**src/rtl/dmem_ctrl.sv**
```systemverilog
// dmem_ctrl: parametrised single-port synchronous data memory for the RISC datapath MEM stage.
//
// Accepts one request per cycle over a valid/ready handshake. Every accepted request, whether a
// read or a write, produces exactly one rsp_valid pulse RD_LAT cycles after its acceptance edge.
// Responses come back in order. Writes honour per-byte enables. Addresses >= DEPTH are reported
// through rsp_err and leave the memory untouched.
//
// Optional feature, enabled by defining the macro DMEM_CLEAR_EN: after reset the controller sweeps
// zeros through every word, one word per cycle. It holds req_ready low for DEPTH cycles while the
// sweep runs.
//
// Ports:
//   clk        in   clock, rising edge
//   rst        in   synchronous active-high reset
//   req_valid  in   request present
//   req_ready  out  controller can accept a request this cycle
//   req_we     in   1 = write, 0 = read
//   req_be     in   [DATA_W/8] byte write enables (ignored on reads)
//   req_addr   in   [ADDR_W] word address
//   req_wdata  in   [DATA_W] write data
//   rsp_valid  out  one-cycle response pulse
//   rsp_rdata  out  [DATA_W] read data, 0 for writes and errored requests; held while idle
//   rsp_err    out  address out of range, qualified by rsp_valid; held while idle
//   busy       out  request in flight or clear sweep active
module dmem_ctrl #(
  parameter int unsigned DATA_W = 32,
  parameter int unsigned ADDR_W = 16,
  parameter int unsigned DEPTH  = 64,
  parameter int unsigned RD_LAT = 1
) (
  input  logic                  clk,
  input  logic                  rst,
  input  logic                  req_valid,
  output logic                  req_ready,
  input  logic                  req_we,
  input  logic [DATA_W/8-1:0]   req_be,
  input  logic [ADDR_W-1:0]     req_addr,
  input  logic [DATA_W-1:0]     req_wdata,
  output logic                  rsp_valid,
  output logic [DATA_W-1:0]     rsp_rdata,
  output logic                  rsp_err,
  output logic                  busy
);

  localparam int unsigned NB = DATA_W / 8;
  localparam int unsigned IW = (DEPTH > 1) ? $clog2(DEPTH) : 1;

`ifdef DMEM_CLEAR_EN
  typedef enum logic [0:0] {StRun, StClear} state_e;
  localparam state_e StReset = StClear;
`else
  typedef enum logic [0:0] {StRun} state_e;
  localparam state_e StReset = StRun;
`endif

  state_e state_q, state_d;

  logic [DATA_W-1:0] mem [DEPTH];

  logic              accept;
  logic              in_range;
  logic              wr_en;
  logic [IW-1:0]     idx;
  logic [DATA_W-1:0] rd_word;

  // Response pipeline; stage 0 holds the registered array read, the last stage drives the outputs.
  logic [RD_LAT-1:0] vld_q;
  logic              err_q [RD_LAT];
  logic [DATA_W-1:0] dat_q [RD_LAT];

`ifdef DMEM_CLEAR_EN
  logic [IW-1:0] clr_q, clr_d;
  logic          clr_we;
`endif

  // Full-width compare, so high address bits can never alias back into the array.
  assign in_range = {1'b0, req_addr} < (ADDR_W + 1)'(DEPTH);
  assign idx      = req_addr[IW-1:0];
  assign accept   = req_valid && req_ready && !rst;
  assign wr_en    = accept && req_we && in_range;
  // Read-before-write: the array read below sees the contents from before this edge's write.
  assign rd_word  = (req_we || !in_range) ? '0 : mem[idx];

  // State register.
  always_ff @(posedge clk) begin
    if (rst) begin
      state_q <= StReset;
    end else begin
      state_q <= state_d;
    end
  end

`ifdef DMEM_CLEAR_EN
  always_ff @(posedge clk) begin
    if (rst) begin
      clr_q <= '0;
    end else begin
      clr_q <= clr_d;
    end
  end
`endif

  // Next-state and handshake.
  always_comb begin
    state_d   = state_q;
    req_ready = 1'b0;
`ifdef DMEM_CLEAR_EN
    clr_d     = clr_q;
    clr_we    = 1'b0;
`endif
    unique case (state_q)
      StRun: req_ready = 1'b1;
`ifdef DMEM_CLEAR_EN
      StClear: begin
        clr_we = 1'b1;
        if (clr_q == IW'(DEPTH - 1)) begin
          state_d = StRun;
        end else begin
          clr_d = clr_q + 1'b1;
        end
      end
`endif
      default: state_d = StReset;
    endcase
  end

  // Storage; contents are intentionally not reset.
  always_ff @(posedge clk) begin
`ifdef DMEM_CLEAR_EN
    if (clr_we && !rst) begin
      mem[clr_q] <= '0;
    end
`endif
    if (wr_en) begin
      for (int i = 0; i < NB; i++) begin
        if (req_be[i]) begin
          mem[idx][8*i +: 8] <= req_wdata[8*i +: 8];
        end
      end
    end
  end

  // Payload moves only alongside a valid bit, so the output stage holds its last response.
  always_ff @(posedge clk) begin
    if (rst) begin
      vld_q <= '0;
      for (int k = 0; k < RD_LAT; k++) begin
        err_q[k] <= 1'b0;
        dat_q[k] <= '0;
      end
    end else begin
      vld_q[0] <= accept;
      if (accept) begin
        err_q[0] <= !in_range;
        dat_q[0] <= rd_word;
      end
      for (int k = 1; k < RD_LAT; k++) begin
        vld_q[k] <= vld_q[k-1];
        if (vld_q[k-1]) begin
          err_q[k] <= err_q[k-1];
          dat_q[k] <= dat_q[k-1];
        end
      end
    end
  end

  assign rsp_valid = vld_q[RD_LAT-1];
  assign rsp_err   = err_q[RD_LAT-1];
  assign rsp_rdata = dat_q[RD_LAT-1];
  assign busy      = (|vld_q) || (state_q != StRun);

endmodule

```
**config.mk**
```make
export PLATFORM = ihp-sg13g2
export DESIGN_NAME = dmem_ctrl
export DESIGN_NICKNAME = d
export VERILOG_FILES = /design/src/rtl/dmem_ctrl.sv
export SDC_FILE = /design/constraint.sdc
export NUM_CORES = 2
export LEC_CHECK = 0
export ABC_AREA = 1
export BUFFER_PORTS_ARGS = -buffer_cell sg13g2_buf_2
export CORE_MARGIN = 20
export CORE_UTILIZATION = 40
export DETAILED_ROUTE_END_ITERATION = 6
export GPL_TIMING_DRIVEN = 0
export PLACE_DENSITY_LB_ADDON = 0.12
export SYNTH_ARGS = -nofsm -noshare
export SYNTH_HDL_FRONTEND = slang
export SYNTH_SLANG_ARGS = --single-unit
```
**constraint.sdc**
```tcl
create_clock -name clk -period 1.9 [get_ports clk]
set_input_delay 0.095 -clock clk [delete_from_list [all_inputs] [get_ports clk]]
set_output_delay 0.095 -clock clk [all_outputs]
set_load 0.02 [all_outputs]
```
**ihp-sg13g2_excerpts/config.mk**
```make
# Some lines of ihp-sg13g2/config.mk
# A value set with ?= is a default, which the design's own settings replace.
export DONT_USE_CELLS += \
sg13g2_lgcp_1 \
sg13g2_sighold \
sg13g2_slgcp_1 \
sg13g2_dfrbp_2
export MIN_ROUTING_LAYER    ?= Metal2
export MAX_ROUTING_LAYER    ?= Metal5
```
**ihp-sg13g2_excerpts/tech.lef**
```lef
# Some lines of ihp-sg13g2/lef/sg13g2_tech.lef
LAYER Metal1
  TYPE ROUTING ;
  DIRECTION HORIZONTAL ;
  PITCH 0.42 ;
  WIDTH 0.16 ;
END Metal1
LAYER Metal2
  TYPE ROUTING ;
  DIRECTION VERTICAL ;
  PITCH 0.48 ;
  WIDTH 0.20 ;
END Metal2
LAYER Metal3
  TYPE ROUTING ;
  DIRECTION HORIZONTAL ;
  PITCH 0.42 ;
  WIDTH 0.20 ;
END Metal3
LAYER Metal4
  TYPE ROUTING ;
  DIRECTION VERTICAL ;
  PITCH 0.48 ;
  WIDTH 0.20 ;
END Metal4
LAYER Metal5
  TYPE ROUTING ;
  DIRECTION HORIZONTAL ;
  PITCH 0.42 ;
  WIDTH 0.20 ;
END Metal5
# Some lines of ihp-sg13g2/lef/sg13g2_stdcell.lef
SITE CoreSite
  CLASS CORE ;
  SIZE 0.48 BY 3.78 ;
END CoreSite
```
**ihp-sg13g2_excerpts/setRC.tcl**
```tcl
# Some lines of ihp-sg13g2/setRC.tcl
# Resistance in kohm and capacitance in pF, per um of wire. Final timing uses extracted values instead.
set_layer_rc -layer Metal2 -resistance 2.53519E-03 -capacitance 1.69121E-04
set_layer_rc -layer Metal3 -resistance 1.54329E-03 -capacitance 1.82832E-04
set_layer_rc -layer Metal4 -resistance 6.31424E-04 -capacitance 1.66454E-04
set_layer_rc -layer Metal5 -resistance 6.84051E-04 -capacitance 8.57431E-05
set_wire_rc -signal -resistance 2.07259E-03 -capacitance 1.73072E-04
set_wire_rc -clock -resistance 2.48603E-03 -capacitance 1.44812E-04
```
**ihp-sg13g2_excerpts/cells.lib**
```liberty
/* Excerpt of the cell library that the flow read, with its values unchanged. It holds, for a
   selection of cell families, the type with the most instances after synthesis. It also covers part
   of the worst setup path after synthesis. Some of that path's arcs have their delay table, in
   full. The other tables are samples, cut to their first index points. Everything else is left out.
   */
/* ihp-sg13g2/lib/sg13g2_stdcell_typ_1p20V_25C.lib */
library (sg13g2_stdcell_typ_1p20V_25C) {
  delay_model : table_lookup;
  capacitive_load_unit (1,pf);
  leakage_power_unit : "1pW";
  time_unit : "1ns";
  voltage_unit : "1V";
  nom_temperature : 25;
  nom_voltage : 1.2;
  operating_conditions (sg13g2_stdcell_typ_1p20V_25C) {
    process : 1;
    temperature : 25;
    voltage : 1.2;
  }
  lu_table_template (TIMING_DELAY_7x7ds1) {
    variable_1 : input_net_transition;
    variable_2 : total_output_net_capacitance;
  }
  power_lut_template (passive_POWER_7x1ds1) {
    variable_1 : input_transition_time;
  }
  cell (sg13g2_buf_8) {
    area : 23.5872;
    pin (X) {
      direction : "output";
      function : "A";
      max_capacitance : 2.4;
      timing () {
        related_pin : "A";
        timing_sense : positive_unate;
        timing_type : combinational;
        cell_rise (TIMING_DELAY_7x7ds1) {
          index_1 ("0.0186, 0.0966, 0.174, 0.3294, 0.6408, 1.263, 2.5074");
          index_2 ("0.001, 0.1872, 0.312, 0.5184, 0.864, 1.44, 2.4");
          values ( \
            "0.0558704, 0.128711, 0.172578, 0.244419, 0.365035, 0.565099, 0.898737", \
            "0.0936785, 0.167695, 0.211413, 0.283443, 0.403843, 0.604508, 0.938082", \
            "0.118276, 0.194256, 0.23788, 0.309986, 0.430223, 0.630608, 0.964049", \
            "0.153844, 0.234287, 0.277558, 0.348997, 0.468887, 0.668695, 1.00243", \
            "0.202884, 0.292883, 0.335451, 0.406911, 0.526009, 0.725633, 1.05896", \
            "0.269509, 0.377137, 0.419155, 0.489546, 0.608051, 0.806617, 1.13888", \
            "0.359444, 0.487487, 0.536873, 0.606497, 0.725066, 0.923544, 1.25452" \
          );
        }
      }
    }
    pin (A) {
      direction : "input";
      capacitance : 0.00856578;
    }
  }
  cell (sg13g2_dfrbpq_1) {
    area : 48.9888;
    cell_leakage_power : 510.516;
    pin (Q) {
      direction : "output";
      function : "IQ";
      max_capacitance : 0.3;
    }
    pin (CLK) {
      direction : "input";
      capacitance : 0.00276968;
      internal_power () {
        rise_power (passive_POWER_7x1ds1) {
          index_1 ("0.0186, 0.0966, 0.174");
          values ( \
            "0.0110468, 0.0106605, 0.0106869" \
          );
        }
      }
    }
    pin (D) {
      direction : "input";
      capacitance : 0.00141962;
    }
    pin (RESET_B) {
      direction : "input";
      capacitance : 0.00508666;
    }
    ff (IQ,IQN) {
      clear : "RESET_B'";
      clocked_on : "CLK";
      next_state : "D";
    }
  }
  cell (sg13g2_nand2_1) {
    area : 7.2576;
    cell_leakage_power : 81.2456;
    pin (Y) {
      direction : "output";
      function : "!(A*B)";
      max_capacitance : 0.3;
    }
    pin (A) {
      direction : "input";
      capacitance : 0.00288593;
    }
    pin (B) {
      direction : "input";
      capacitance : 0.00297812;
    }
  }
  cell (sg13g2_nand3_1) {
    area : 9.072;
    pin (Y) {
      direction : "output";
      function : "!(A*B*C)";
      max_capacitance : 0.3;
      timing () {
        related_pin : "A";
        timing_sense : negative_unate;
        timing_type : combinational;
        cell_fall (TIMING_DELAY_7x7ds1) {
          index_1 ("0.0186, 0.0966, 0.174, 0.3294, 0.6408, 1.263, 2.5074");
          index_2 ("0.001, 0.0234, 0.039, 0.0648, 0.108, 0.18, 0.3");
          values ( \
            "0.0439296, 0.180243, 0.273306, 0.426913, 0.684112, 1.11264, 1.82685", \
            "0.0694206, 0.217081, 0.310674, 0.464647, 0.722055, 1.15111, 1.86538", \
            "0.0856332, 0.252329, 0.347774, 0.502035, 0.759518, 1.18809, 1.90242", \
            "0.108146, 0.311207, 0.416124, 0.575859, 0.834069, 1.2623, 1.97746", \
            "0.140848, 0.401689, 0.527262, 0.708536, 0.98259, 1.41476, 2.12781", \
            "0.187646, 0.531913, 0.692326, 0.915855, 1.23504, 1.70455, 2.43509", \
            "0.254861, 0.712685, 0.926169, 1.21319, 1.61689, 2.17871, 2.99382" \
          );
        }
      }
    }
    pin (A) {
      direction : "input";
      capacitance : 0.00287977;
    }
    pin (B) {
      direction : "input";
      capacitance : 0.00300949;
    }
    pin (C) {
      direction : "input";
      capacitance : 0.00297917;
    }
  }
  cell (sg13g2_o21ai_1) {
    area : 9.072;
    cell_leakage_power : 126.64;
    pin (Y) {
      direction : "output";
      function : "!((A1+A2)*B1)";
      max_capacitance : 0.3;
    }
    pin (A1) {
      direction : "input";
      capacitance : 0.00337155;
    }
    pin (A2) {
      direction : "input";
      capacitance : 0.0033406;
    }
    pin (B1) {
      direction : "input";
      capacitance : 0.00320963;
    }
  }
}
```
Yosys cells after proc, flatten, opt, wreduce, memory -nomap -nowiden
Memories as Yosys holds them, arrays and structs flattened.
Index checks and enable logic that the tools add are counted.
- flip-flop bits (word level): 1
- RAM bits: 2081
- output and inout port bits: 36
- logic and storage cells: 35
- memories kept: 3
- memory list (name ; depth ; bits a word ; read ports ; clocked after Yosys merged registers in ; wr ports ; RTL line ; text):
    mem ; 64 ; 32 ; 1 ; 0 ; 1 ; 58 ; logic [DATA_W-1:0] mem [DEPTH];
    dat_q ; 1 ; 32 ; 1 ; 0 ; 1 ; 69 ; logic [DATA_W-1:0] dat_q [RD_LAT];
    err_q ; 1 ; 1 ; 1 ; 0 ; 1 ; 68 ; logic err_q [RD_LAT];
- magnitude comparators: 1
- multiplexer cells: 22
- reduce and logical (&&, ||, !) cells: 8
- operators with widths (cell ; count):
    32-bit two-way mux ; 2
    32-bit OR reduction ; 1
    1-bit two-way mux ; 20
    16-bit by 7-bit less-than comparator with 1-bit output (second input constant) ; 1
    1-bit logical AND ; 3
    1-bit logical NOT ; 2
    1-bit logical OR ; 1
    1-bit OR reduction ; 1

Depth between registers and ports, before layout
- depth in word-level cells: 7
- gate-level depth with buffers: 17

Worst setup path before layout
No wires, ideal clock.
- path kind: input port to flip-flop
- start: input req_addr[14]
- end: memory mem[27][13]
- library setup time: 0.126 ns
- arrival time: 1.036 ns
- path slack: 0.738 ns
- cell stages on the path: 12
- path buffers: 6
- cells stage by stage: nor4_2 -> nand3_1 -> buf_2 -> nor2_2 -> buf_8 -> buf_16 -> buf_16 -> nand3_1 -> buf_4 -> buf_16 -> nand2_1 -> o21ai_1
- word-level cells in the longest chain between the ends: 4
- RTL lines (what ; RTL line ; text):
    start, declared ; 37 ; input logic [ADDR_W-1:0] req_addr,
    16-bit by 7-bit less-than comparator with 1-bit output ; 77 ; assign in_range = {1'b0, req_addr} < (ADDR_W + 1)'(DEPTH);
    1-bit logical AND ; 80 ; assign wr_en = accept && req_we && in_range;
    1-bit two-way mux ; 134 ; if (wr_en) begin
    1-bit two-way mux (not written as such) ; 137 ; mem[idx][8*i +: 8] <= req_wdata[8*i +: 8];
    end, declared ; 58 ;
No other way between the ends.

Final worst setup path
- start: input rst
- end: memory mem[15][29]
- word-level cells in the longest chain between the ends: 6
- RTL lines (what ; RTL line ; text):
    start, declared ; 32 ; input logic rst,
    1-bit logical NOT ; 79 ; assign accept = req_valid && req_ready && !rst;
    1-bit logical AND ; 79 ;
    1-bit logical AND (2 in series) ; 80 ;
    1-bit two-way mux ; 134 ;
    1-bit two-way mux (not written as such) ; 137 ;
No other way between the ends.

The excerpt's cells in the synthesized netlist
- cells by type (cell type ; count ; area of all instances (µm²)):
    nand2_1 ; 5032 ; 36520.2
    dfrbpq_1 ; 2082 ; 101994.7
    o21ai_1 ; 2059 ; 18679.2
    nand3_1 ; 1093 ; 9915.7
    buf_8 ; 430 ; 10142.5
    types not in the excerpt (19) ; 1506 ; 16347.7
    all cells ; 12202 ; 193600.1

Slew, load and delay along the worst setup path after synthesis
No wires, ideal clock.
- path kind: input port to flip-flop
- input arrival: 0.0950 ns
- arcs (cell type ; timing arc ; edges ; slew at the input (ns) ; fanout ; load capacitance (pF) ; arc delay (ns) ; output arrival (ns)):
    nor4_2 ; A -> Y ; fall -> rise ; 0.0000 ; 1 ; 0.0031 ; 0.1178 ; 0.2128
    nand3_1 ; B -> Y ; rise -> fall ; 0.0886 ; 1 ; 0.0026 ; 0.0867 ; 0.2995
    buf_2 ; A -> X ; fall -> fall ; 0.0583 ; 3 ; 0.0109 ; 0.0930 ; 0.3925
    nor2_2 ; B -> Y ; fall -> rise ; 0.0313 ; 1 ; 0.0087 ; 0.0586 ; 0.4511
    buf_8 ; A -> X ; rise -> rise ; 0.0562 ; 4 ; 0.0693 ; 0.1010 ; 0.5522
    buf_16 ; A -> X ; rise -> rise ; 0.0487 ; 7 ; 0.1214 ; 0.0945 ; 0.6467
    buf_16 ; A -> X ; rise -> rise ; 0.0448 ; 10 ; 0.0292 ; 0.0742 ; 0.7209
    nand3_1 ; A -> Y ; rise -> fall ; 0.0225 ; 1 ; 0.0036 ; 0.0607 ; 0.7816
    buf_4 ; A -> X ; fall -> fall ; 0.0676 ; 7 ; 0.0338 ; 0.1090 ; 0.8906
    buf_16 ; A -> X ; fall -> fall ; 0.0416 ; 10 ; 0.0309 ; 0.0794 ; 0.9700
    nand2_1 ; A -> Y ; fall -> rise ; 0.0225 ; 1 ; 0.0033 ; 0.0305 ; 1.0005
    o21ai_1 ; B1 -> Y ; rise -> fall ; 0.0286 ; 1 ; 0.0014 ; 0.0351 ; 1.0355
- arrival time: 1.0355 ns
- required time: 1.7736 ns
- path slack: 0.7380 ns

==> summary.txt <==
Clk sinks: 2082
Clk_skew: 14.5 ps
CTS tree: built
I/O Pins: 92
Final hold vios: 0
Max stage delay cell, worst path: dlygate4sd3_1
Endpoints failing setup: 663
Inst Count DP: 15224
Combinational Power Share: 0.054
CTS clk-pin slew, worst paths: 30 ps
CTS Buf Count: 342
Max-Slew Margin vs Limit: 0.592
Initial drt markers: 18192
Dpl hpwl: 749000 um
N_taps: 0
Cell Pwr Density: 452 nW/um2
Die H: 736 um
Psw: 20.2 mW
Bufs and invs on worst path: 11
Final ANT Viol Nets: 0
Tcrit/Tclk final: 1.09
Drt pass-1 iters: 6
Worst-Margin Slew: 1020 ps
Multi-input logic area: 70500 um2
Yosys reg bits: 2082
Fin cells: 15917
Flip-flop and latch area: 102000 um2
Largest stage delay on the critical path: 390 ps
Yosys warning count: 1
Area post-placement: 216000 um2
Leak: 16600 nW
Grt ovf: 0
Total Routing Usage GR: 0.217
CTS Buffer Depth: 4
Clock power frac: 0.396
Core area: 481000 um2
CP endpoint kind: flip-flop
Count leader, synth: nand2_1
Post-Synthesis Cells: 12202
Num rows: 183
Initial antenna violation count: 96
Detailed Route WL: 954000 um
Max-fanout violation count: 28
Violated checks: max-fanout violations, negative setup slack
Clk root buf: buf_16
Largest net degree at the start of global routing: 17
First-pass GRT wire length: 1170000 um
Area contributors post-synth: dfrbpq_1, nand2_1, o21ai_1
Routed WL per cell: 60.0 um
Critical Path AT: 2410 ps
Primary FF master, synth: dfrbpq_1
Die area: 541000 um2
VDD IR max: 29.9 mV
Area Growth Syn to Fin: 23.4%
Yosys top cell area share: 0.527
Final core occ: 0.496
Worst setup SP type: input pin
Worst-path fanout max: 6
Vias in the first global route: 93601
Initial core utilization: 0.402
Final WS setup: -178 ps
Avg Inst Size Synth: 15.9 um2
Die span in x: 736 um
CP Data Required Time: 2240 ps
Int Power: 87.7 mW
# DRC: 0
Sequential Power Share: 0.550
Number of fill cells in the layout: 28113
Outcome: finished, violations left
Worst Setup Path Type: input pin to flip-flop
Max_cap viols: 0
RePlAce Congestion: 0.567
IO Port Bufs: 80
Leading area contributor after synthesis: dfrbpq_1
Unrepaired setup endpoints after global routing: yes
Via count: 111096
H-tree depth: 6
Clock latency on the worst-skew pair: 490 ps
Post-synthesis sequential area ratio: 0.527
CP most frequent cell: buf_16
Final Cell Area: 239000 um2
Critical path, cell by cell: dlygate4sd3_1 -> buf_2 -> dlygate4sd3_1 -> nor2_2 -> nand2_1 -> nor2_2 -> buf_8 -> buf_16 -> buf_16 -> buf_16 -> buf_16 -> nand3_1 -> buf_8 -> buf_16 -> buf_2 -> o21ai_1
Crit-path leading delay family: buffers and inverters
Final Max Tran Viols: 0
Sw Share: 0.187
HP Class: input pin to flip-flop
Vias/cell: 6.98
NumNets Final: 15845
Tmin final: 2080 ps
Max Fclk: 481 MHz
Most instantiated cells after synthesis: nand2_1, dfrbpq_1, o21ai_1
Post-Syn Area: 194000 um2
Yosys cell types: 24
Share of layout cells above drive strength 1: 0.122
## worst min-delay path: cells and delay by family
kind	cells	cell delay, ps
buffers and inverters	2	160
and+or+nand+nor	7	390
## registers in the layout, indices dropped and copies added, names as in the netlist
signal	count
rsp_valid	1
err_q	1
dat_q	32
mem	2048
## worst paths after layout
check | depth (start not counted) | start | slack (ps) | end
worst max-delay path | 16 | rst | -180 | mem[15][29]$_DFFE_PP_
worst min-delay path | 9 | req_addr[4] | 220 | dat_q[0][0]$_SDFFCE_PP0P_
worst max register to register | 10 | mem[17][17]$_DFFE_PP_ | 360 | dat_q[0][17]$_SDFFCE_PP0P_
worst min register to register | 2 | mem[28][2]$_DFFE_PP_ | 280 | mem[28][2]$_DFFE_PP_
## cell usage in the layout (no fill, tap or decap), drive strengths merged
master,n
dfrbpq,2082
nor2b,2
nand3,1093
dlygate4sd3,38
and2,1
nor3,14
nand2,5034
a21o,1
nor4,3
nor2,647
tiehi,2083
buf,2682
inv,64
o21ai,2059
antennanp,114
## routing by layer
metal   track usage  routed length [um]  vias up
Metal1            -                   -    46340
Metal2        0.442              344000    52891
Metal3        0.377              437000    10089
Metal4       0.0446              142000     1776
Metal5       0.0117               31600        -
## cell type report
type	count	area share
sequential	2082	0.427
multi-input combinational	8854	0.295
buffer	1194	0.0896
clock buffer	358	0.0680
tie	2083	0.0633
timing repair buffer	1168	0.0529
antenna	114	0.00260
inverter	64	0.00172
## cell families after synthesis
kind of cell	after synthesis	share of synthesized area
other	1	0.0000375
DFF	2082	0.527
buffers and inverters	1265	0.110
AOI/OAI and AO/OA	2060	0.0965
and+or+nand+nor	6794	0.267
## through the flow
stage                     setup slack (ps)  total power [mW]  hold slack (ps)  setup TNS (ps)
after global placement                -564              64.4              246         -659900
after CTS                            -37.7               107             42.0            -463
after detailed placement             -1680              65.2              246        -1896910
after floorplan                        738              61.6              157               0
after global routing                 -97.6               109             72.4           -4740
final                                 -178               108              222          -26390
## power by group through the flow
stage / sequential (mW) / clock [mW] / combinational (mW)
final: 59.4 / 42.7 / 5.81
after global routing: 59.4 / 43.5 / 5.77
after CTS: 59.4 / 41.9 / 5.38
after detailed placement: 59.9 / 0 / 5.30
after global placement: 59.9 / 0 / 4.54
after floorplan: 59.9 / 0 / 1.77
## repair_timing
| action | 4_1_cts | 5_1_grt |
|---|---|---|
| setup endpoints to repair | 1667 | 1041 |
| pin swaps | 31 | 21 |
| hold endpoints to repair | 106 | 0 |
| setup buffers | 52 | 142 |
| hold buffers | 38 | 0 |
| gates resized for setup | 378 | 359 |
Note: power is estimated with default switching activity, not from simulation.
